===== src/rtl/output_drain_dma_if.sv =====
// Signal bundle shared by output_drain_dma, the accumulator DMA read port and the
// memory write stream. The drain engine uses the master modport.
interface output_drain_dma_if #(
    parameter int ADDR_W = 10
);
    logic              start;
    logic [31:0]       base_addr;
    logic              acc_ready;
    logic              acc_rd_en;
    logic [ADDR_W-1:0] acc_rd_addr;
    logic [63:0]       acc_rd_data;
    logic              out_valid;
    logic              out_ready;
    logic [63:0]       out_data;
    logic [31:0]       out_addr;
    logic              out_last;
    logic              busy;
    logic              done;
    logic [31:0]       stall_cycles;

    modport master (
        input  start, base_addr, acc_ready, acc_rd_data, out_ready,
        output acc_rd_en, acc_rd_addr, out_valid, out_data, out_addr, out_last,
               busy, done, stall_cycles
    );

    modport slave (
        output start, base_addr, acc_ready, acc_rd_data, out_ready,
        input  acc_rd_en, acc_rd_addr, out_valid, out_data, out_addr, out_last,
               busy, done, stall_cycles
    );
endinterface


===== src/rtl/output_drain_dma.sv =====
// Tile drain engine: reads NUM_WORDS accumulator words, absorbs the read latency in a
// credit-checked skid FIFO and streams address-tagged beats. OUTPUT_DRAIN_PERF_EN adds a stall counter.
module output_drain_dma #(
    parameter int NUM_WORDS  = 32,
    parameter int ADDR_W     = 10,
    parameter int FIFO_DEPTH = 4,
    parameter int RD_LAT     = 2
) (
    input  logic               clk,
    input  logic               rst_n,
    output_drain_dma_if.master bus
);
    localparam logic [1:0] S_IDLE     = 2'd0;
    localparam logic [1:0] S_WAIT_RDY = 2'd1;
    localparam logic [1:0] S_DRAIN    = 2'd2;
    localparam logic [1:0] S_FLUSH    = 2'd3;

    localparam int PTR_W = (FIFO_DEPTH > 1) ? $clog2(FIFO_DEPTH) : 1;
    localparam int CNT_W = $clog2(FIFO_DEPTH + RD_LAT + 1);

    logic [1:0]        r_state;
    logic [31:0]       r_base;
    logic [ADDR_W-1:0] r_rd_idx;
    logic              r_done;
    logic [RD_LAT-1:0] r_pipe_vld;
    logic [ADDR_W-1:0] r_pipe_idx [RD_LAT];
    logic [63:0]       r_mem_data [FIFO_DEPTH];
    logic [ADDR_W-1:0] r_mem_idx  [FIFO_DEPTH];
    logic [PTR_W-1:0]  r_wr_ptr;
    logic [PTR_W-1:0]  r_rd_ptr;
    logic [CNT_W-1:0]  r_count;

    logic              w_start_acc;
    logic              w_issue;
    logic              w_last_issue;
    logic              w_push;
    logic              w_pop;
    logic              w_full;
    logic              w_valid;
    logic              w_head_last;
    logic [ADDR_W-1:0] w_head_idx;
    logic [CNT_W-1:0]  w_inflight;
    logic [CNT_W-1:0]  w_occupancy;

    function automatic logic [PTR_W-1:0] ptr_inc(input logic [PTR_W-1:0] p);
        return (p == PTR_W'(FIFO_DEPTH - 1)) ? '0 : p + 1'b1;
    endfunction

    // Byte address of a word; wraps modulo 2^32 by construction.
    function automatic logic [31:0] byte_addr(input logic [31:0] base, input logic [ADDR_W-1:0] idx);
        return base + 32'({idx, 3'b000});
    endfunction

    function automatic logic [31:0] sat_inc(input logic [31:0] v);
        return (v == 32'hFFFF_FFFF) ? v : v + 32'd1;
    endfunction

    always_comb begin
        w_inflight = '0;
        for (int i = 0; i < RD_LAT; i++) begin
            w_inflight = w_inflight + CNT_W'(r_pipe_vld[i]);
        end
    end

    // Credit rule: a read is only issued if its data is guaranteed a FIFO slot on return.
    assign w_occupancy  = r_count + w_inflight;
    assign w_issue      = (r_state == S_DRAIN) && (w_occupancy < CNT_W'(FIFO_DEPTH));
    assign w_last_issue = w_issue && (r_rd_idx == ADDR_W'(NUM_WORDS - 1));
    assign w_start_acc  = bus.start && (r_state == S_IDLE);
    assign w_push       = r_pipe_vld[RD_LAT-1];
    assign w_full       = (r_count == CNT_W'(FIFO_DEPTH));
    assign w_valid      = (r_count != '0);
    assign w_pop        = w_valid && bus.out_ready;
    assign w_head_idx   = r_mem_idx[r_rd_ptr];
    assign w_head_last  = (w_head_idx == ADDR_W'(NUM_WORDS - 1));

    // Control stage: FSM, read index and done pulse
    always_ff @(posedge clk or negedge rst_n) begin
        if (!rst_n) begin
            r_state  <= S_IDLE;
            r_rd_idx <= '0;
            r_done   <= 1'b0;
        end else begin
            r_done <= 1'b0;
            case (r_state)
                S_IDLE:     if (bus.start) r_state <= S_WAIT_RDY;
                S_WAIT_RDY: if (bus.acc_ready) r_state <= S_DRAIN;
                S_DRAIN:    if (w_last_issue) r_state <= S_FLUSH;
                S_FLUSH: begin
                    if (w_pop && w_head_last) begin
                        r_state <= S_IDLE;
                        r_done  <= 1'b1;
                    end
                end
                default:    r_state <= S_IDLE;
            endcase
            if (w_start_acc) begin
                r_rd_idx <= '0;
            end else if (w_issue) begin
                r_rd_idx <= w_last_issue ? '0 : r_rd_idx + 1'b1;
            end
        end
    end

    always_ff @(posedge clk) begin
        if (w_start_acc) r_base <= bus.base_addr;
    end

    // Read-latency stage: issue tags travel with the accumulator's pipeline
    always_ff @(posedge clk or negedge rst_n) begin
        if (!rst_n) begin
            r_pipe_vld <= '0;
        end else begin
            r_pipe_vld[0] <= w_issue;
            for (int i = 1; i < RD_LAT; i++) r_pipe_vld[i] <= r_pipe_vld[i-1];
        end
    end

    always_ff @(posedge clk) begin
        r_pipe_idx[0] <= r_rd_idx;
        for (int i = 1; i < RD_LAT; i++) r_pipe_idx[i] <= r_pipe_idx[i-1];
    end

    // Skid FIFO stage: pointers and occupancy
    always_ff @(posedge clk or negedge rst_n) begin
        if (!rst_n) begin
            r_wr_ptr <= '0;
            r_rd_ptr <= '0;
            r_count  <= '0;
        end else begin
            if (w_push) r_wr_ptr <= ptr_inc(r_wr_ptr);
            if (w_pop)  r_rd_ptr <= ptr_inc(r_rd_ptr);
            if (w_push && !w_pop) begin
                r_count <= r_count + 1'b1;
            end else if (!w_push && w_pop) begin
                r_count <= r_count - 1'b1;
            end
        end
    end

    always_ff @(posedge clk) begin
        if (w_push) begin
            r_mem_data[r_wr_ptr] <= bus.acc_rd_data;
            r_mem_idx[r_wr_ptr]  <= r_pipe_idx[RD_LAT-1];
        end
    end

    a_no_overflow: assert property (@(posedge clk) disable iff (!rst_n)
        !(w_push && w_full && !w_pop));

    // Payload is forced to zero when no beat is presented so idle outputs read 0.
    assign bus.out_valid   = w_valid;
    assign bus.out_data    = w_valid ? r_mem_data[r_rd_ptr] : 64'd0;
    assign bus.out_addr    = w_valid ? byte_addr(r_base, w_head_idx) : 32'd0;
    assign bus.out_last    = w_valid && w_head_last;
    assign bus.acc_rd_en   = w_issue;
    assign bus.acc_rd_addr = r_rd_idx;
    assign bus.busy        = (r_state != S_IDLE);
    assign bus.done        = r_done;

`ifdef OUTPUT_DRAIN_PERF_EN
    logic [31:0] r_stall_cycles;

    always_ff @(posedge clk or negedge rst_n) begin
        if (!rst_n) begin
            r_stall_cycles <= '0;
        end else if (w_start_acc) begin
            r_stall_cycles <= '0;
        end else if (w_valid && !bus.out_ready) begin
            r_stall_cycles <= sat_inc(r_stall_cycles);
        end
    end

    assign bus.stall_cycles = r_stall_cycles;
`else
    assign bus.stall_cycles = 32'd0;
`endif
endmodule


===== src/flat_wrapper.sv =====
// flat-port wrapper written by rule: the top's interface ports become plain ports
module output_drain_dma_flat 
#(
    parameter int NUM_WORDS  = 32,
    parameter int ADDR_W     = 10,
    parameter int FIFO_DEPTH = 4,
    parameter int RD_LAT     = 2
)
  (clk, rst_n, bus_start, bus_base_addr, bus_acc_ready, bus_acc_rd_data, bus_out_ready, bus_acc_rd_en, bus_acc_rd_addr, bus_out_valid, bus_out_data, bus_out_addr, bus_out_last, bus_busy, bus_done, bus_stall_cycles);
  output_drain_dma_if #(.ADDR_W(ADDR_W)) bus_i ();
  input  logic clk;
  input  logic rst_n;
  input wire logic [$bits(bus_i.start)-1:0] bus_start;
  input wire logic [$bits(bus_i.base_addr)-1:0] bus_base_addr;
  input wire logic [$bits(bus_i.acc_ready)-1:0] bus_acc_ready;
  input wire logic [$bits(bus_i.acc_rd_data)-1:0] bus_acc_rd_data;
  input wire logic [$bits(bus_i.out_ready)-1:0] bus_out_ready;
  output wire logic [$bits(bus_i.acc_rd_en)-1:0] bus_acc_rd_en;
  output wire logic [$bits(bus_i.acc_rd_addr)-1:0] bus_acc_rd_addr;
  output wire logic [$bits(bus_i.out_valid)-1:0] bus_out_valid;
  output wire logic [$bits(bus_i.out_data)-1:0] bus_out_data;
  output wire logic [$bits(bus_i.out_addr)-1:0] bus_out_addr;
  output wire logic [$bits(bus_i.out_last)-1:0] bus_out_last;
  output wire logic [$bits(bus_i.busy)-1:0] bus_busy;
  output wire logic [$bits(bus_i.done)-1:0] bus_done;
  output wire logic [$bits(bus_i.stall_cycles)-1:0] bus_stall_cycles;
  assign bus_i.start = bus_start;
  assign bus_i.base_addr = bus_base_addr;
  assign bus_i.acc_ready = bus_acc_ready;
  assign bus_i.acc_rd_data = bus_acc_rd_data;
  assign bus_i.out_ready = bus_out_ready;
  assign bus_acc_rd_en = bus_i.acc_rd_en;
  assign bus_acc_rd_addr = bus_i.acc_rd_addr;
  assign bus_out_valid = bus_i.out_valid;
  assign bus_out_data = bus_i.out_data;
  assign bus_out_addr = bus_i.out_addr;
  assign bus_out_last = bus_i.out_last;
  assign bus_busy = bus_i.busy;
  assign bus_done = bus_i.done;
  assign bus_stall_cycles = bus_i.stall_cycles;
  output_drain_dma #(.NUM_WORDS(NUM_WORDS), .ADDR_W(ADDR_W), .FIFO_DEPTH(FIFO_DEPTH), .RD_LAT(RD_LAT)) u_core (.clk(clk), .rst_n(rst_n), .bus(bus_i));
endmodule

===== config.mk =====
export PLATFORM = ihp-sg13g2
export DESIGN_NAME = output_drain_dma_flat
export DESIGN_NICKNAME = d
export VERILOG_FILES = /design/src/rtl/output_drain_dma_if.sv /design/src/rtl/output_drain_dma.sv /design/src/flat_wrapper.sv
export SDC_FILE = /design/constraint.sdc
export NUM_CORES = 1
export LEC_CHECK = 0
export ABC_AREA = 0
export BUFFER_PORTS_ARGS = -buffer_cell sg13g2_buf_4
export CORE_MARGIN = 20
export CORE_UTILIZATION = 40
export CTS_BUF_LIST = sg13g2_buf_8 sg13g2_buf_16
export DETAILED_ROUTE_END_ITERATION = 16
export PLACE_DENSITY_LB_ADDON = 0.25
export RECOVER_POWER = 25
export SYNTH_ARGS = -nofsm -noshare
export SYNTH_HDL_FRONTEND = slang
export SYNTH_SLANG_ARGS = --single-unit

===== constraint.sdc =====
create_clock -name clk -period 6.25 [get_ports clk]
set_input_delay 1.25 -clock clk [delete_from_list [all_inputs] [get_ports clk]]
set_output_delay 1.25 -clock clk [all_outputs]
set_load 0.03 [all_outputs]

-- Yosys cells after proc, flatten, opt, wreduce, memory -nomap -nowiden
Memory sizes are Yosys's and may differ from the RTL's.
Index checks and enable logic that the tools add are counted.
- $add $sub $neg: 8
- order comparisons: 1
- equality and inequality tests: 11
- multiplexer cells: 18
- reduce and logical (&&, ||, !) cells: 16
- operator list (operator ; count):
    $mux 64 ; 1
    $add 32x13->32 ; 1
    $mux 32 ; 1
    $mux 10 ; 3
    $eq 10x5->1 const B ; 2
    $mux 2 ; 6
    $add 10x1->10 const B ; 1
    $eq 2x2->1 const B ; 4
    $logic_and 1x1->1 ; 8
    $pmux 2 s4 ; 1
    $mux 3 ; 2
    $reduce_bool 2->1 ; 3
    $add 2x1->2 const B ; 2
    $mux 1 ; 4
    $ne 2x1->1 const B ; 2
    $ne 2x2->1 const B ; 2
    $reduce_and 4->1 ; 1
    $add 3x1->3 const B ; 1
    $add 3x3->3 ; 1
    $lt 3x3->1 const B ; 1
    $reduce_bool 3->1 ; 1
    $sub 3x1->3 const B ; 1
    $add 1x1->2 ; 1
    $eq 2x1->1 const B ; 1
    other kinds (2) ; 3
- register bits: 54
- RAM bits: 316
- bits of input ports: 101
- output and inout bits: 143
- logic and storage cells: 65
- memories kept: 3
- memories (memory ; depth ; width ; rd ports ; clocked after memory_dff ; wr ports ; RTL line ; RTL):
    u_core.r_mem_data ; 4 ; 64 ; 1 ; 0 ; 1 ; output_drain_dma.sv:27 ; logic [63:0] r_mem_data [FIFO_DEPTH];
    u_core.r_mem_idx ; 4 ; 10 ; 1 ; 0 ; 1 ; output_drain_dma.sv:28 ; logic [ADDR_W-1:0] r_mem_idx [FIFO_DEPTH];
    u_core.r_pipe_idx ; 2 ; 10 ; 2 ; 0 ; 2 ; output_drain_dma.sv:26 ; logic [ADDR_W-1:0] r_pipe_idx [RD_LAT];

-- Depth between registers and ports, before layout
Gate-level depths: netlist of run 1.
- depth in word-level cells: 8
- mapped depth: 14

-- Worst setup path before layout of run 1
OpenSTA, ideal clock, no wires.
- path type: reg-to-output
- start: register u_core.r_rd_ptr[0]
- end: output bus_out_addr[22]
- arrival time: 1.953 ns
- required time: 5.000 ns
- path slack: 3.047 ns
- cell stages (with the launch flop): 14
- buffers on the path: 4
- path through: dfrbpq_1 buf_16 mux4_1 a21oi_2 a221oi_1 a221oi_1 or4_1 buf_4 a21oi_2 o21ai_1 buf_8 buf_8 o21ai_1 a21oi_1
- cells in the longest elaborated chain, start to end: 3
- ends and longest elaborated chain (element ; RTL line ; RTL):
    start, declared ; output_drain_dma.sv:30 ; logic [PTR_W-1:0] r_rd_ptr;
    start signal, assigned ; output_drain_dma.sv:132 ; if (w_pop) r_rd_ptr <= ptr_inc(r_rd_ptr);
    $mem_v2 4x10 ; -- ;
    $add 32x13->32 ; output_drain_dma.sv:51 ; return base + 32'({idx, 3'b000});
    $mux 32 ; output_drain_dma.sv:154 ; assign bus.out_addr = w_valid ? byte_addr(r_base, w_head_idx) : 32'd0;
    end, declared ; flat_wrapper.sv:22 ; output wire logic [$bits(bus_i.out_addr)-1:0] bus_out_addr;
Every way passes these cells.

-- Worst setup path after layout of run 1
Same ends and word-level chain as after synthesis.

==> flow_results.xml, run 1 <==
<?xml version="1.0" encoding="UTF-8"?>
<metrics>
  <group name="run_status">
    <metric name="run_status" unit="">complete, no violations</metric>
  </group>
  <group name="cts">
    <metric name="cts-hold-fix-buffers" unit="">0</metric>
    <metric name="clkSlewWorstSetupHoldPaths" unit="ns">0.02</metric>
    <metric name="cts.sinks" unit="">370</metric>
    <metric name="cts-buffers-inserted" unit="">56</metric>
    <metric name="post_cts_resize_count" unit="">0</metric>
    <metric name="clk_latency" unit="ns">0.28</metric>
    <metric name="cts_root_buf" unit="">sg13g2_buf_16</metric>
    <metric name="post_cts_setup_repair_bufs" unit="">0</metric>
    <metric name="clock_tree.buffer_depth" unit="">3</metric>
    <metric name="cts_tree" unit="">built</metric>
    <metric name="h-tree-depth" unit="">3</metric>
  </group>
  <group name="sta">
    <metric name="unrepaired_setup_endpoints_after_global_routing" unit="">no</metric>
    <metric name="fmax" unit="MHz">234</metric>
    <metric name="post-route-min-period" unit="ns">4.27</metric>
    <metric name="finalSetupViolations" unit="">0</metric>
    <metric name="layout_worst_path_cycle_share" unit="">0.684</metric>
    <metric name="totalNegativeSetupSlack" unit="ns">0</metric>
    <metric name="tightest_slew" unit="ns">0.592</metric>
    <metric name="clock_skew" unit="ns">0.00611</metric>
    <metric name="finalHoldViolCount" unit="">0</metric>
    <metric name="max_fanout_violation_count" unit="">0</metric>
    <metric name="maxSlewHeadroom" unit="">0.764</metric>
    <metric name="final_max_slew_viol_count" unit="">0</metric>
  </group>
  <group name="final_layout">
    <metric name="layout-area-overhead-vs-synth" unit="%">26.1</metric>
    <metric name="num_antenna_cells" unit="">0</metric>
    <metric name="num-nets-final" unit="">1933</metric>
    <metric name="finish.utilization" unit="">0.516</metric>
    <metric name="multi_input_combinational_cell_area" unit="sq um">11700</metric>
    <metric name="commonest_cells_after_routing_fill_and_taps_aside" unit="">sg13g2_dfrbpq_1, sg13g2_tiehi, sg13g2_mux2_1</metric>
    <metric name="nFillCells" unit="">3949</metric>
    <metric name="mostFrequentLayoutCell" unit="">sg13g2_dfrbpq_1</metric>
    <metric name="layout.area.seq" unit="sq um">18100</metric>
    <metric name="final_layout_size_suffix_gt1_frac" unit="">0.146</metric>
  </group>
  <group name="pwr">
    <metric name="netSwitchingFraction" unit="">0.262</metric>
    <metric name="power.share.clock" unit="">0.182</metric>
    <metric name="power_leakage" unit="nW">2580</metric>
    <metric name="combPwrFrac" unit="">0.360</metric>
    <metric name="intPower" unit="mW">8.31</metric>
    <metric name="powerDensity" unit="nW/um^2">289</metric>
    <metric name="total_switching_power" unit="mW">2.96</metric>
    <metric name="sequentialPowerShare" unit="">0.458</metric>
    <metric name="worst_vdd_ir" unit="V">0.00422</metric>
  </group>
  <group name="yosys">
    <metric name="netlist_area" unit="sq um">30900</metric>
    <metric name="yosysSeqAreaShare" unit="">0.586</metric>
    <metric name="yosysWarningCount" unit="">1</metric>
    <metric name="average_footprint_of_a_synthesized_cell" unit="sq um">25.7</metric>
    <metric name="post_synth_num_cell_types" unit="">34</metric>
    <metric name="post_synth_inst_count" unit="">1204</metric>
    <metric name="count_of_state_elements_after_synthesis" unit="">370</metric>
    <metric name="synth_top_flop_cell" unit="">sg13g2_dfrbpq_1</metric>
  </group>
  <group name="grt">
    <metric name="grt_usage" unit="">0.0712</metric>
    <metric name="grt_overflow_total" unit="">0</metric>
    <metric name="top_usage_layer" unit="">Metal2</metric>
    <metric name="antenna_found_initial" unit="">0</metric>
    <metric name="first_global_vias" unit="">11500</metric>
    <metric name="metal2_usage" unit="">0.166</metric>
    <metric name="grt_pass1_wl" unit="um">84800</metric>
    <metric name="metal3_track_demand_over_resource" unit="">0.122</metric>
    <metric name="grt.metal4_usage" unit="">0</metric>
    <metric name="pin_count_of_the_biggest_net_entering_global_routing" unit="">9</metric>
  </group>
  <group name="drt">
    <metric name="vias" unit="">10100</metric>
    <metric name="viasPerCell" unit="">5.53</metric>
    <metric name="first_iter_violations" unit="">242</metric>
    <metric name="wl_metal4" unit="um">199</metric>
    <metric name="dr.pass1.iters" unit="">4</metric>
    <metric name="route.detailed.wl_per_inst" unit="um">30.2</metric>
    <metric name="wl" unit="um">55200</metric>
    <metric name="postRouteAntennaNets" unit="">0</metric>
    <metric name="detailroute.wirelength.metal3" unit="um">25800</metric>
    <metric name="drc" unit="">0</metric>
    <metric name="wl_metal2" unit="um">29300</metric>
  </group>
  <group name="floorplanning">
    <metric name="placement_rows" unit="">72</metric>
    <metric name="floorplan.tapcells" unit="">0</metric>
    <metric name="design.die.area" unit="sq um">101000</metric>
    <metric name="die_width" unit="um">318</metric>
    <metric name="design.portCount" unit="">244</metric>
    <metric name="die-height" unit="um">318</metric>
    <metric name="coreArea" unit="sq um">75500</metric>
    <metric name="floorplan.initialDensity" unit="">0.409</metric>
  </group>
  <group name="worst_setup_path">
    <metric name="critPathLaunchType" unit="">flop</metric>
    <metric name="crit_type" unit="">reg2out</metric>
    <metric name="endpoint_kind" unit="">output port</metric>
    <metric name="crit_required" unit="ns">5.00</metric>
    <metric name="cp_max_fo" unit="">8</metric>
    <metric name="cp_data_arrival_time" unit="ns">3.02</metric>
  </group>
  <group name="placement">
    <metric name="detailed_place_hpwl" unit="um">42800</metric>
    <metric name="routabilityCongestion" unit="">0.574</metric>
    <metric name="port_buffers" unit="">211</metric>
  </group>
  <group name="worst_hold_path">
    <metric name="hold_path.class" unit="">reg2reg</metric>
  </group>
  <group name="run">
    <metric name="max-cap-violations" unit="">0</metric>
  </group>
</metrics>
[final cells by class]
class / instances / share of cell area
clock buffers: 58 / 0.0675
inverters: 17 / 0.00237
multi-input cells: 704 / 0.301
flip-flops and latches: 370 / 0.465
tie cells: 380 / 0.0707
repair buffers: 303 / 0.0940
[cells by family (layout without fill, tap and decap cells)]
kind of cell / count (synthesis) / in the layout / synth area share
AOI/OAI and AO/OA: 64 / 64 / 0.0205
DFF: 370 / 370 / 0.586
muxes: 398 / 398 / 0.281
buffers and inverters: 128 / 378 / 0.0341
and+or+nand+nor: 204 / 204 / 0.0593
other: 2 / 380 / 0.000470
xor gates and xnor gates: 38 / 38 / 0.0178
[sequential cells by signal (all words and copies together), names as in the netlist]
signal	flops
u_core.r_rd_ptr	2
u_core.r_wr_ptr	2
u_core.r_mem_data	256
u_core.bus.done	1
u_core.r_mem_idx	40
u_core.r_base	32
u_core.r_pipe_vld	2
u_core.r_state	2
u_core.bus.acc_rd_addr	10
u_core.r_pipe_idx	20
u_core.r_count	3
[cell usage after synthesis, types with 2 or more instances]
cell type	instances	area share
sg13g2_buf_4	2	0.00094
sg13g2_nor3_1	8	0.0023
sg13g2_buf_16	2	0.0029
sg13g2_xnor2_1	26	0.012
sg13g2_nand2_1	25	0.0059
sg13g2_a221oi_1	2	0.00094
sg13g2_buf_8	4	0.0031
sg13g2_a21oi_1	22	0.0065
sg13g2_xor2_1	12	0.0056
sg13g2_and4_1	2	0.00094
sg13g2_a21oi_2	7	0.0033
sg13g2_mux4_1	74	0.091
sg13g2_mux2_1	324	0.19
sg13g2_nand3b_1	2	0.00082
sg13g2_o21ai_1	31	0.0091
sg13g2_or3_1	15	0.0062
sg13g2_dfrbpq_1	370	0.59
sg13g2_nand3_1	10	0.0029
sg13g2_and2_1	76	0.022
sg13g2_or2_1	4	0.0012
sg13g2_nor2b_1	2	0.00059
sg13g2_nand4_1	5	0.0018
sg13g2_buf_1	103	0.024
sg13g2_nor4_1	2	0.00070
sg13g2_inv_1	17	0.0030
sg13g2_and3_1	4	0.0016
sg13g2_nand2b_1	3	0.00088
sg13g2_nor2_1	44	0.010
[power groups by stage]
stage	sequential [mW]	combinational, mW	clock [mW]
final	5.16	4.06	2.05
after global routing	5.26	4.38	2.15
after CTS	5.18	4.14	2.07
after detailed placement	5.20	4.11	0
after global placement	5.17	4.09	0
after floorplan	5.04	2.85	0
[through the flow]
stage          cells  hold WS [ns]  setup slack [ns]  instance area (sq um)  total power [mW]
2_1_floorplan   1582         0.184              3.05                  33700              7.90
3_3_place_gp    1774         0.184              2.37                  36400              9.26
3_5_place_dp    1774         0.184              2.30                  36400              9.32
4_1_cts         1832         0.185              1.96                  39100              11.4
5_1_grt         1832         0.191              1.69                  39000              11.8
6_report        1832         0.190              1.98                  39000              11.3
[per-layer routing]
metal / vias to the layer above / part of all wire
Metal1: 5519 / -
Metal2: 4556 / 0.53
Metal3: 56 / 0.47
Metal4: 2 / 0.0036
Metal5: - / 0.000054
[critical path, cell delays in order, from the launching register on]
cell	delay, ns
sg13g2_dfrbpq_1	0.24
sg13g2_buf_1	0.32
sg13g2_mux4_1	0.38
sg13g2_a21oi_1	0.11
sg13g2_a221oi_1	0.12
sg13g2_a221oi_1	0.32
sg13g2_or4_1	0.24
sg13g2_a21oi_2	0.08
sg13g2_o21ai_1	0.34
sg13g2_buf_1	0.25
sg13g2_o21ai_1	0.11
sg13g2_a21oi_1	0.10
sg13g2_buf_4	0.14
[final timing paths]
| path | slack, ns | start | end | depth (start not counted) |
|---|---|---|---|---|
| setup / recovery | 1.98 | u_core.r_rd_ptr[0]$_DFFE_PN0P_ | bus_out_addr[22] | 12 |
| hold / removal | 0.19 | u_core.r_pipe_idx[0][2]$_DFF_P_ | u_core.r_pipe_idx[0][12]$_DFF_P_ | 0 |
| setup reg to reg | 3.75 | u_core.r_pipe_vld[1]$_DFF_PN0_ | u_core.r_mem_data[1][15]$_DFFE_PP_ | 7 |
| hold reg to reg | 0.19 | u_core.r_pipe_idx[0][2]$_DFF_P_ | u_core.r_pipe_idx[0][12]$_DFF_P_ | 0 |
| max in group asynchronous | 4.62 | rst_n | u_core.r_rd_ptr[1]$_DFFE_PN0P_ | 2 |
| min in group asynchronous | 1.33 | rst_n | u_core.r_state[0]$_DFFE_PN0P_ | 1 |
Power figures use the tool's default switching activity.
==> inputs of run 2 (changes only) <==
clock period = 3.8 ns   (was 6.25 ns; I/O delays follow)
==> run 2 against run 1 <==
Net effect:
- setup slack got worse by 1.6 ns
- cell area rose by 0.23%
- total power rose by 65%
- critical path depth rose by 1
- combinational power rose by 65%
- core utilization rose by 0.12 points
- first-iteration DRC count rose by 7.0%
- global-route usage barely moved
- routed wire length rose by 0.73%
- clock power rose by 64%
- count of clock-buffer cells in the layout did not move
- die area did not move
- critical endpoint is now bus_out_addr[24]
- highest routed layer is now Metal4
==> flow_results.xml, run 2 (synthesized netlist as in run 1, its figures left out) <==
<?xml version="1.0" encoding="UTF-8"?>
<metrics>
  <group name="worst_setup_path">
    <metric name="worst_path_dominant_cell_family" unit="">compound AO/OA/AOI/OAI gates</metric>
    <metric name="critical-path-top-cell-by-count" unit="">sg13g2_o21ai_1</metric>
    <metric name="critPathLaunchType" unit="">flop</metric>
    <metric name="cp_data_arrival_time" unit="ns">2.68</metric>
    <metric name="critical_path.max_stage_delay" unit="ns">0.38</metric>
    <metric name="cp_max_fo" unit="">8</metric>
    <metric name="crit_chain" unit="">buf_1 &gt; mux4_1 &gt; a22oi_1 &gt; o21ai_1 &gt; a21o_1 &gt; a21oi_1 &gt; a21oi_2 &gt; o21ai_1 &gt; buf_2 &gt; buf_1 &gt; o21ai_1 &gt; a21oi_1 &gt; buf_4</metric>
    <metric name="crit_type" unit="">reg2out</metric>
    <metric name="crit_required" unit="ns">3.04</metric>
    <metric name="critical_path.slowest_cell" unit="">sg13g2_mux4_1</metric>
    <metric name="cp_num_buf_inv" unit="">4</metric>
    <metric name="endpoint_kind" unit="">output port</metric>
  </group>
  <group name="cts">
    <metric name="cts_root_buf" unit="">sg13g2_buf_16</metric>
    <metric name="cts_tree" unit="">built</metric>
    <metric name="cts-buffers-inserted" unit="">56</metric>
    <metric name="cts-hold-fix-buffers" unit="">0</metric>
    <metric name="clk_latency" unit="ns">0.27</metric>
    <metric name="h-tree-depth" unit="">3</metric>
    <metric name="clkSlewWorstSetupHoldPaths" unit="ns">0.02</metric>
    <metric name="cts.sinks" unit="">370</metric>
    <metric name="clock_tree.buffer_depth" unit="">3</metric>
  </group>
  <group name="floorplanning">
    <metric name="floorplan.initialDensity" unit="">0.409</metric>
    <metric name="die_width" unit="um">318</metric>
    <metric name="design.portCount" unit="">244</metric>
    <metric name="die-height" unit="um">318</metric>
    <metric name="design.die.area" unit="sq um">101000</metric>
    <metric name="placement_rows" unit="">72</metric>
    <metric name="coreArea" unit="sq um">75500</metric>
    <metric name="floorplan.tapcells" unit="">0</metric>
  </group>
  <group name="worst_hold_path">
    <metric name="hold_path.class" unit="">reg2reg</metric>
  </group>
  <group name="sta">
    <metric name="post-route-min-period" unit="ns">3.44</metric>
    <metric name="max_fanout_violation_count" unit="">0</metric>
    <metric name="finalHoldViolCount" unit="">0</metric>
    <metric name="unrepaired_setup_endpoints_after_global_routing" unit="">no</metric>
    <metric name="fmax" unit="MHz">290</metric>
    <metric name="totalNegativeSetupSlack" unit="ns">0</metric>
    <metric name="final_max_slew_viol_count" unit="">0</metric>
    <metric name="maxSlewHeadroom" unit="">0.792</metric>
    <metric name="layout_worst_path_cycle_share" unit="">0.906</metric>
    <metric name="clock_skew" unit="ns">0.00645</metric>
    <metric name="finalSetupViolations" unit="">0</metric>
    <metric name="tightest_slew" unit="ns">0.521</metric>
  </group>
  <group name="final_layout">
    <metric name="multi_input_combinational_cell_area" unit="sq um">11700</metric>
    <metric name="mostFrequentLayoutCell" unit="">sg13g2_dfrbpq_1</metric>
    <metric name="layout.area.seq" unit="sq um">18100</metric>
    <metric name="final_layout_size_suffix_gt1_frac" unit="">0.149</metric>
    <metric name="reg_top3" unit="">u_core.r_mem_data: 256 flops, u_core.r_mem_idx: 40 flops, u_core.r_base: 32 flops</metric>
    <metric name="num_antenna_cells" unit="">0</metric>
    <metric name="commonest_cells_after_routing_fill_and_taps_aside" unit="">sg13g2_dfrbpq_1, sg13g2_tiehi, sg13g2_mux2_1</metric>
    <metric name="num-nets-final" unit="">1940</metric>
    <metric name="nFillCells" unit="">3957</metric>
    <metric name="register_bank_with_the_most_flops" unit="">u_core.r_mem_data</metric>
    <metric name="final_cell_area" unit="sq um">39100</metric>
    <metric name="layout-area-overhead-vs-synth" unit="%">26.4</metric>
    <metric name="finalNonFillerCells" unit="">1839</metric>
    <metric name="largest_reg_flops" unit="">256</metric>
  </group>
  <group name="drt">
    <metric name="wl_metal2" unit="um">29100</metric>
    <metric name="wl" unit="um">55700</metric>
    <metric name="vias" unit="">10200</metric>
    <metric name="viasPerCell" unit="">5.57</metric>
    <metric name="maxUsedRoutingLayer" unit="">Metal4</metric>
    <metric name="route.detailed.wl_per_inst" unit="um">30.3</metric>
    <metric name="first_iter_violations" unit="">259</metric>
    <metric name="detailroute.wirelength.metal3" unit="um">26100</metric>
    <metric name="drc" unit="">0</metric>
    <metric name="postRouteAntennaNets" unit="">0</metric>
    <metric name="dr.pass1.iters" unit="">4</metric>
    <metric name="wl_metal4" unit="um">493</metric>
  </group>
  <group name="placement">
    <metric name="post_place_cell_area" unit="sq um">36500</metric>
    <metric name="detailed_place_hpwl" unit="um">42700</metric>
    <metric name="port_buffers" unit="">211</metric>
    <metric name="routabilityCongestion" unit="">0.577</metric>
    <metric name="numPlacedInstances" unit="">1778</metric>
  </group>
  <group name="run">
    <metric name="max-cap-violations" unit="">0</metric>
  </group>
  <group name="grt">
    <metric name="antenna_found_initial" unit="">0</metric>
    <metric name="grt_usage" unit="">0.0717</metric>
    <metric name="first_global_vias" unit="">11500</metric>
    <metric name="pin_count_of_the_biggest_net_entering_global_routing" unit="">9</metric>
    <metric name="grt_overflow_total" unit="">0</metric>
    <metric name="grt_pass1_wl" unit="um">85100</metric>
  </group>
  <group name="pwr">
    <metric name="total_switching_power" unit="mW">4.87</metric>
    <metric name="combPwrFrac" unit="">0.361</metric>
    <metric name="intPower" unit="mW">13.7</metric>
    <metric name="power.share.clock" unit="">0.181</metric>
    <metric name="powerDensity" unit="nW/um^2">475</metric>
    <metric name="power_leakage" unit="nW">2580</metric>
    <metric name="netSwitchingFraction" unit="">0.263</metric>
    <metric name="worst_vdd_ir" unit="V">0.00778</metric>
    <metric name="sequentialPowerShare" unit="">0.458</metric>
  </group>
  <group name="run_status">
    <metric name="run_status" unit="">complete, no violations</metric>
  </group>
</metrics>
## run 2: changes by cell type in the layout (fill, tap and decap cells not counted)
cell,previous run,this run
sg13g2_buf_4,202,207
sg13g2_buf_1,101,102
sg13g2_buf_2,0,1
## run 2: worst register-to-register path, delay by kind of cell, from the launching register on
family	cells	stage delay [ns]
flops	1	0.29
simple gates	4	0.77
compound gates	1	0.04
mux	2	0.51
buf+inv	1	0.37
## run 2: area by class of cell
class,instances,share of cell area
Clock buffer,58,0.0673
Tie cell,380,0.0706
Multi-Input combinational cell,704,0.300
Inverter,17,0.00237
Timing Repair Buffer,310,0.0961
Sequential cell,370,0.464
## run 2: worst paths after layout
| kind | startpoint | to | slack [ns] | cells past startpoint |
|---|---|---|---|---|
| max | u_core.r_rd_ptr[0]$_DFFE_PN0P_ | bus_out_addr[24] | 0.36 | 13 |
| min | u_core.r_pipe_idx[0][3]$_DFF_P_ | u_core.r_pipe_idx[0][13]$_DFF_P_ | 0.19 | 0 |
| max reg2reg | u_core.r_rd_ptr[0]$_DFFE_PN0P_ | u_core.r_state[0]$_DFFE_PN0P_ | 1.70 | 8 |
| min reg2reg | u_core.r_pipe_idx[0][3]$_DFF_P_ | u_core.r_pipe_idx[0][13]$_DFF_P_ | 0.19 | 0 |
| max in group asynchronous | rst_n | u_core.bus.acc_rd_addr[7]$_DFFE_PN0P_ | 2.74 | 2 |
| min in group asynchronous | rst_n | u_core.r_pipe_vld[0]$_DFF_PN0_ | 0.77 | 1 |
## run 2: what timing repair did
action                                  in CTS  in global routing
gates resized for setup                      0                  0
endpoints found under the setup margin       0                 13
setup buffers                                0                  3
## run 2: power groups by stage
| stage | logic (mW) | clock network [mW] | registers, mW |
|---|---|---|---|
| after floorplan | 4.69 | 0 | 8.30 |
| after global placement | 6.74 | 0 | 8.51 |
| after detailed placement | 6.79 | 0 | 8.56 |
| after CTS | 6.83 | 3.41 | 8.52 |
| after global routing | 7.23 | 3.54 | 8.66 |
| final | 6.70 | 3.36 | 8.49 |
## run 2: stage by stage
stage	setup WS (ns)	utilization	hold slack [ns]	total power, mW
2_1_floorplan	1.09	-	0.184	13.0
4_1_cts	0.0913	0.518	0.191	18.8
3_3_place_gp	0.508	0.483	0.184	15.3
5_1_grt	0.0889	0.518	0.196	19.4
3_5_place_dp	0.428	0.483	0.184	15.3
6_report	0.357	0.518	0.191	18.6
## run 2: layer usage
metal	up-vias	GRT usage
Metal2	4637	0.167
Metal5	-	0
Metal4	0	0
Metal1	5548	-
Metal3	52	0.124
==> inputs of run 3 (changes only) <==
PLACE_DENSITY_LB_ADDON = 0.08   (was 0.25)
==> run 3 against run 2 <==
Net effect:
- cell count barely moved
- cell area fell by 0.18%
- via count fell by 1.1%
- setup slack got worse by 0.090 ns
- fmax fell by 2.5%
- routed wire length rose by 0.23%
- largest power group unchanged
- die area did not move
- critical path depth rose by 1
- highest routed layer is now Metal5
- combinational power fell by 0.7%
- clock power barely moved
- clock skew rose by 0.00066 ns
==> flow_results.xml, run 3 (synthesized netlist as in run 1, its figures left out) <==
<?xml version="1.0" encoding="UTF-8"?>
<metrics>
  <group name="grt">
    <metric name="grt_pass1_wl" unit="um">85200</metric>
    <metric name="antenna_found_initial" unit="">0</metric>
    <metric name="grt_usage" unit="">0.0719</metric>
    <metric name="first_global_vias" unit="">11800</metric>
    <metric name="grt_overflow_total" unit="">0</metric>
    <metric name="pin_count_of_the_biggest_net_entering_global_routing" unit="">9</metric>
  </group>
  <group name="final_layout">
    <metric name="reg_top3" unit="">u_core.r_mem_data: 256 flops, u_core.r_mem_idx: 40 flops, u_core.r_base: 32 flops</metric>
    <metric name="commonest_cells_after_routing_fill_and_taps_aside" unit="">sg13g2_dfrbpq_1, sg13g2_tiehi, sg13g2_mux2_1</metric>
    <metric name="layout-area-overhead-vs-synth" unit="%">26.2</metric>
    <metric name="mostFrequentLayoutCell" unit="">sg13g2_dfrbpq_1</metric>
    <metric name="multi_input_combinational_cell_area" unit="sq um">11700</metric>
    <metric name="num_antenna_cells" unit="">0</metric>
    <metric name="num-nets-final" unit="">1939</metric>
    <metric name="finish.utilization" unit="">0.517</metric>
    <metric name="nFillCells" unit="">4018</metric>
    <metric name="register_bank_with_the_most_flops" unit="">u_core.r_mem_data</metric>
    <metric name="largest_reg_flops" unit="">256</metric>
    <metric name="final_layout_size_suffix_gt1_frac" unit="">0.145</metric>
    <metric name="layout.area.seq" unit="sq um">18100</metric>
  </group>
  <group name="drt">
    <metric name="wl_metal4" unit="um">74</metric>
    <metric name="wl_metal2" unit="um">28300</metric>
    <metric name="detailroute.wirelength.metal3" unit="um">27400</metric>
    <metric name="viasPerCell" unit="">5.51</metric>
    <metric name="first_iter_violations" unit="">266</metric>
    <metric name="dr.pass1.iters" unit="">4</metric>
    <metric name="route.detailed.wl_per_inst" unit="um">30.3</metric>
    <metric name="vias" unit="">10100</metric>
    <metric name="wl" unit="um">55800</metric>
    <metric name="drc" unit="">0</metric>
    <metric name="postRouteAntennaNets" unit="">0</metric>
  </group>
  <group name="sta">
    <metric name="final_max_slew_viol_count" unit="">0</metric>
    <metric name="maxSlewHeadroom" unit="">0.765</metric>
    <metric name="finalHoldWorstSlack" unit="ns">0.185</metric>
    <metric name="tightest_slew" unit="ns">0.589</metric>
    <metric name="layout_worst_path_cycle_share" unit="">0.930</metric>
    <metric name="max_fanout_violation_count" unit="">0</metric>
    <metric name="finalSetupViolations" unit="">0</metric>
    <metric name="clock_skew" unit="ns">0.00710</metric>
    <metric name="totalNegativeSetupSlack" unit="ns">0</metric>
    <metric name="post-route-min-period" unit="ns">3.53</metric>
    <metric name="unrepaired_setup_endpoints_after_global_routing" unit="">no</metric>
    <metric name="fmax" unit="MHz">283</metric>
    <metric name="finalHoldViolCount" unit="">0</metric>
  </group>
  <group name="floorplanning">
    <metric name="design.die.area" unit="sq um">101000</metric>
    <metric name="design.portCount" unit="">244</metric>
    <metric name="die-height" unit="um">318</metric>
    <metric name="floorplan.tapcells" unit="">0</metric>
    <metric name="floorplan.initialDensity" unit="">0.409</metric>
    <metric name="die_width" unit="um">318</metric>
    <metric name="placement_rows" unit="">72</metric>
    <metric name="coreArea" unit="sq um">75500</metric>
  </group>
  <group name="pwr">
    <metric name="power_leakage" unit="nW">2570</metric>
    <metric name="powerDensity" unit="nW/um^2">474</metric>
    <metric name="worst_vdd_ir" unit="V">0.0138</metric>
  </group>
  <group name="cts">
    <metric name="cts-buffers-inserted" unit="">56</metric>
    <metric name="cts.sinks" unit="">370</metric>
    <metric name="h-tree-depth" unit="">3</metric>
    <metric name="clk_latency" unit="ns">0.28</metric>
    <metric name="cts_tree" unit="">built</metric>
    <metric name="clkSlewWorstSetupHoldPaths" unit="ns">0.02</metric>
    <metric name="cts_root_buf" unit="">sg13g2_buf_16</metric>
    <metric name="cts-hold-fix-buffers" unit="">0</metric>
    <metric name="clock_tree.buffer_depth" unit="">3</metric>
  </group>
  <group name="worst_setup_path">
    <metric name="critPathLaunchType" unit="">flop</metric>
    <metric name="critical_path.max_stage_delay" unit="ns">0.26</metric>
    <metric name="worstSetupPathDepth" unit="">14</metric>
    <metric name="endpoint_kind" unit="">output port</metric>
    <metric name="regToRegSetupSlack" unit="ns">1.82</metric>
    <metric name="critical_path.slowest_cell" unit="">sg13g2_or4_1</metric>
    <metric name="cp_max_fo" unit="">8</metric>
    <metric name="reg2regPathDepth" unit="">9</metric>
    <metric name="cp_data_arrival_time" unit="ns">2.77</metric>
    <metric name="cp_num_buf_inv" unit="">5</metric>
    <metric name="crit_type" unit="">reg2out</metric>
    <metric name="worst_path_dominant_cell_family" unit="">buffers and inverters</metric>
    <metric name="crit_required" unit="ns">3.04</metric>
    <metric name="crit_chain" unit="">buf_4 &gt; mux4_1 &gt; nand2_1 &gt; a221oi_1 &gt; a221oi_1 &gt; buf_2 &gt; or4_1 &gt; a21oi_2 &gt; o21ai_1 &gt; buf_1 &gt; buf_1 &gt; or3_1 &gt; a21oi_1 &gt; buf_4</metric>
  </group>
  <group name="placement">
    <metric name="detailed_place_hpwl" unit="um">42900</metric>
    <metric name="routabilityCongestion" unit="">0.561</metric>
    <metric name="port_buffers" unit="">211</metric>
  </group>
  <group name="run">
    <metric name="max-cap-violations" unit="">0</metric>
  </group>
  <group name="worst_hold_path">
    <metric name="hold_path.class" unit="">reg2reg</metric>
    <metric name="hold_path_depth" unit="">0</metric>
  </group>
  <group name="run_status">
    <metric name="run_status" unit="">complete, no violations</metric>
  </group>
</metrics>
[run 3: cell count changes in the layout (fill, tap and decap cells not counted)]
cell,previous run,this run
sg13g2_buf_1,102,108
sg13g2_buf_2,1,3
sg13g2_buf_4,207,198
[run 3: final timing paths]
path                                                       from                                    end
min in group asynchronous                                 rst_n  u_core.bus.acc_rd_addr[1]$_DFFE_PN0P_
worst max register to register   u_core.r_rd_ptr[0]$_DFFE_PN0P_          u_core.r_state[0]$_DFFE_PN0P_
worst max-delay path             u_core.r_rd_ptr[0]$_DFFE_PN0P_                       bus_out_addr[31]
worst min register to register  u_core.r_pipe_idx[0][6]$_DFF_P_       u_core.r_pipe_idx[0][16]$_DFF_P_
worst min-delay path            u_core.r_pipe_idx[0][6]$_DFF_P_       u_core.r_pipe_idx[0][16]$_DFF_P_
max in group asynchronous                                 rst_n  u_core.bus.acc_rd_addr[7]$_DFFE_PN0P_
[run 3: timing repair]
action / 4_1_cts / 5_1_grt
setup buffers: 0 / 2
endpoints found under the setup margin: 0 / 5
gates resized for setup: 0 / 1
[run 3: report_power, final]
part	internal, mW	switching, mW	total [mW]
combinational	3.63	3.02	6.65
sequential	7.81	0.673	8.48
clock	2.22	1.14	3.36
[run 3: final cells by class]
type / instances / share of cell area
timing repair buffer: 309 / 0.0945
clock buffer: 58 / 0.0674
inverter: 17 / 0.00237
multi-input combinational: 704 / 0.300
tie: 380 / 0.0707
sequential: 370 / 0.465
[run 3: worst register-to-register path, delay by kind of cell (launching register included)]
family | cells | stage delay [ns]
simple gates | 4 | 0.66
flops | 1 | 0.25
compound gates | 1 | 0.04
mux | 2 | 0.47
buf+inv | 2 | 0.42
[run 3: through the flow]
stage | setup WS (ns) | std cells | area (sq um) | power [mW]
after floorplan | 1.09 | 1582 | 33700 | 13.0
after global placement | 0.529 | 1778 | 36500 | 15.3
after detailed placement | 0.452 | 1778 | 36500 | 15.3
after CTS | 0.110 | 1836 | 39100 | 18.8
after global routing | 0.0323 | 1838 | 39000 | 19.4
final | 0.267 | 1838 | 39000 | 18.5
[run 3: layer usage]
| layer | vias to the layer above | track usage | part of all wire |
|---|---|---|---|
| Metal5 | - | 0 | 0.00025 |
| Metal4 | 2 | 0 | 0.0013 |
| Metal3 | 24 | 0.130 | 0.49 |
| Metal2 | 4575 | 0.159 | 0.51 |
| Metal1 | 5526 | - | - |
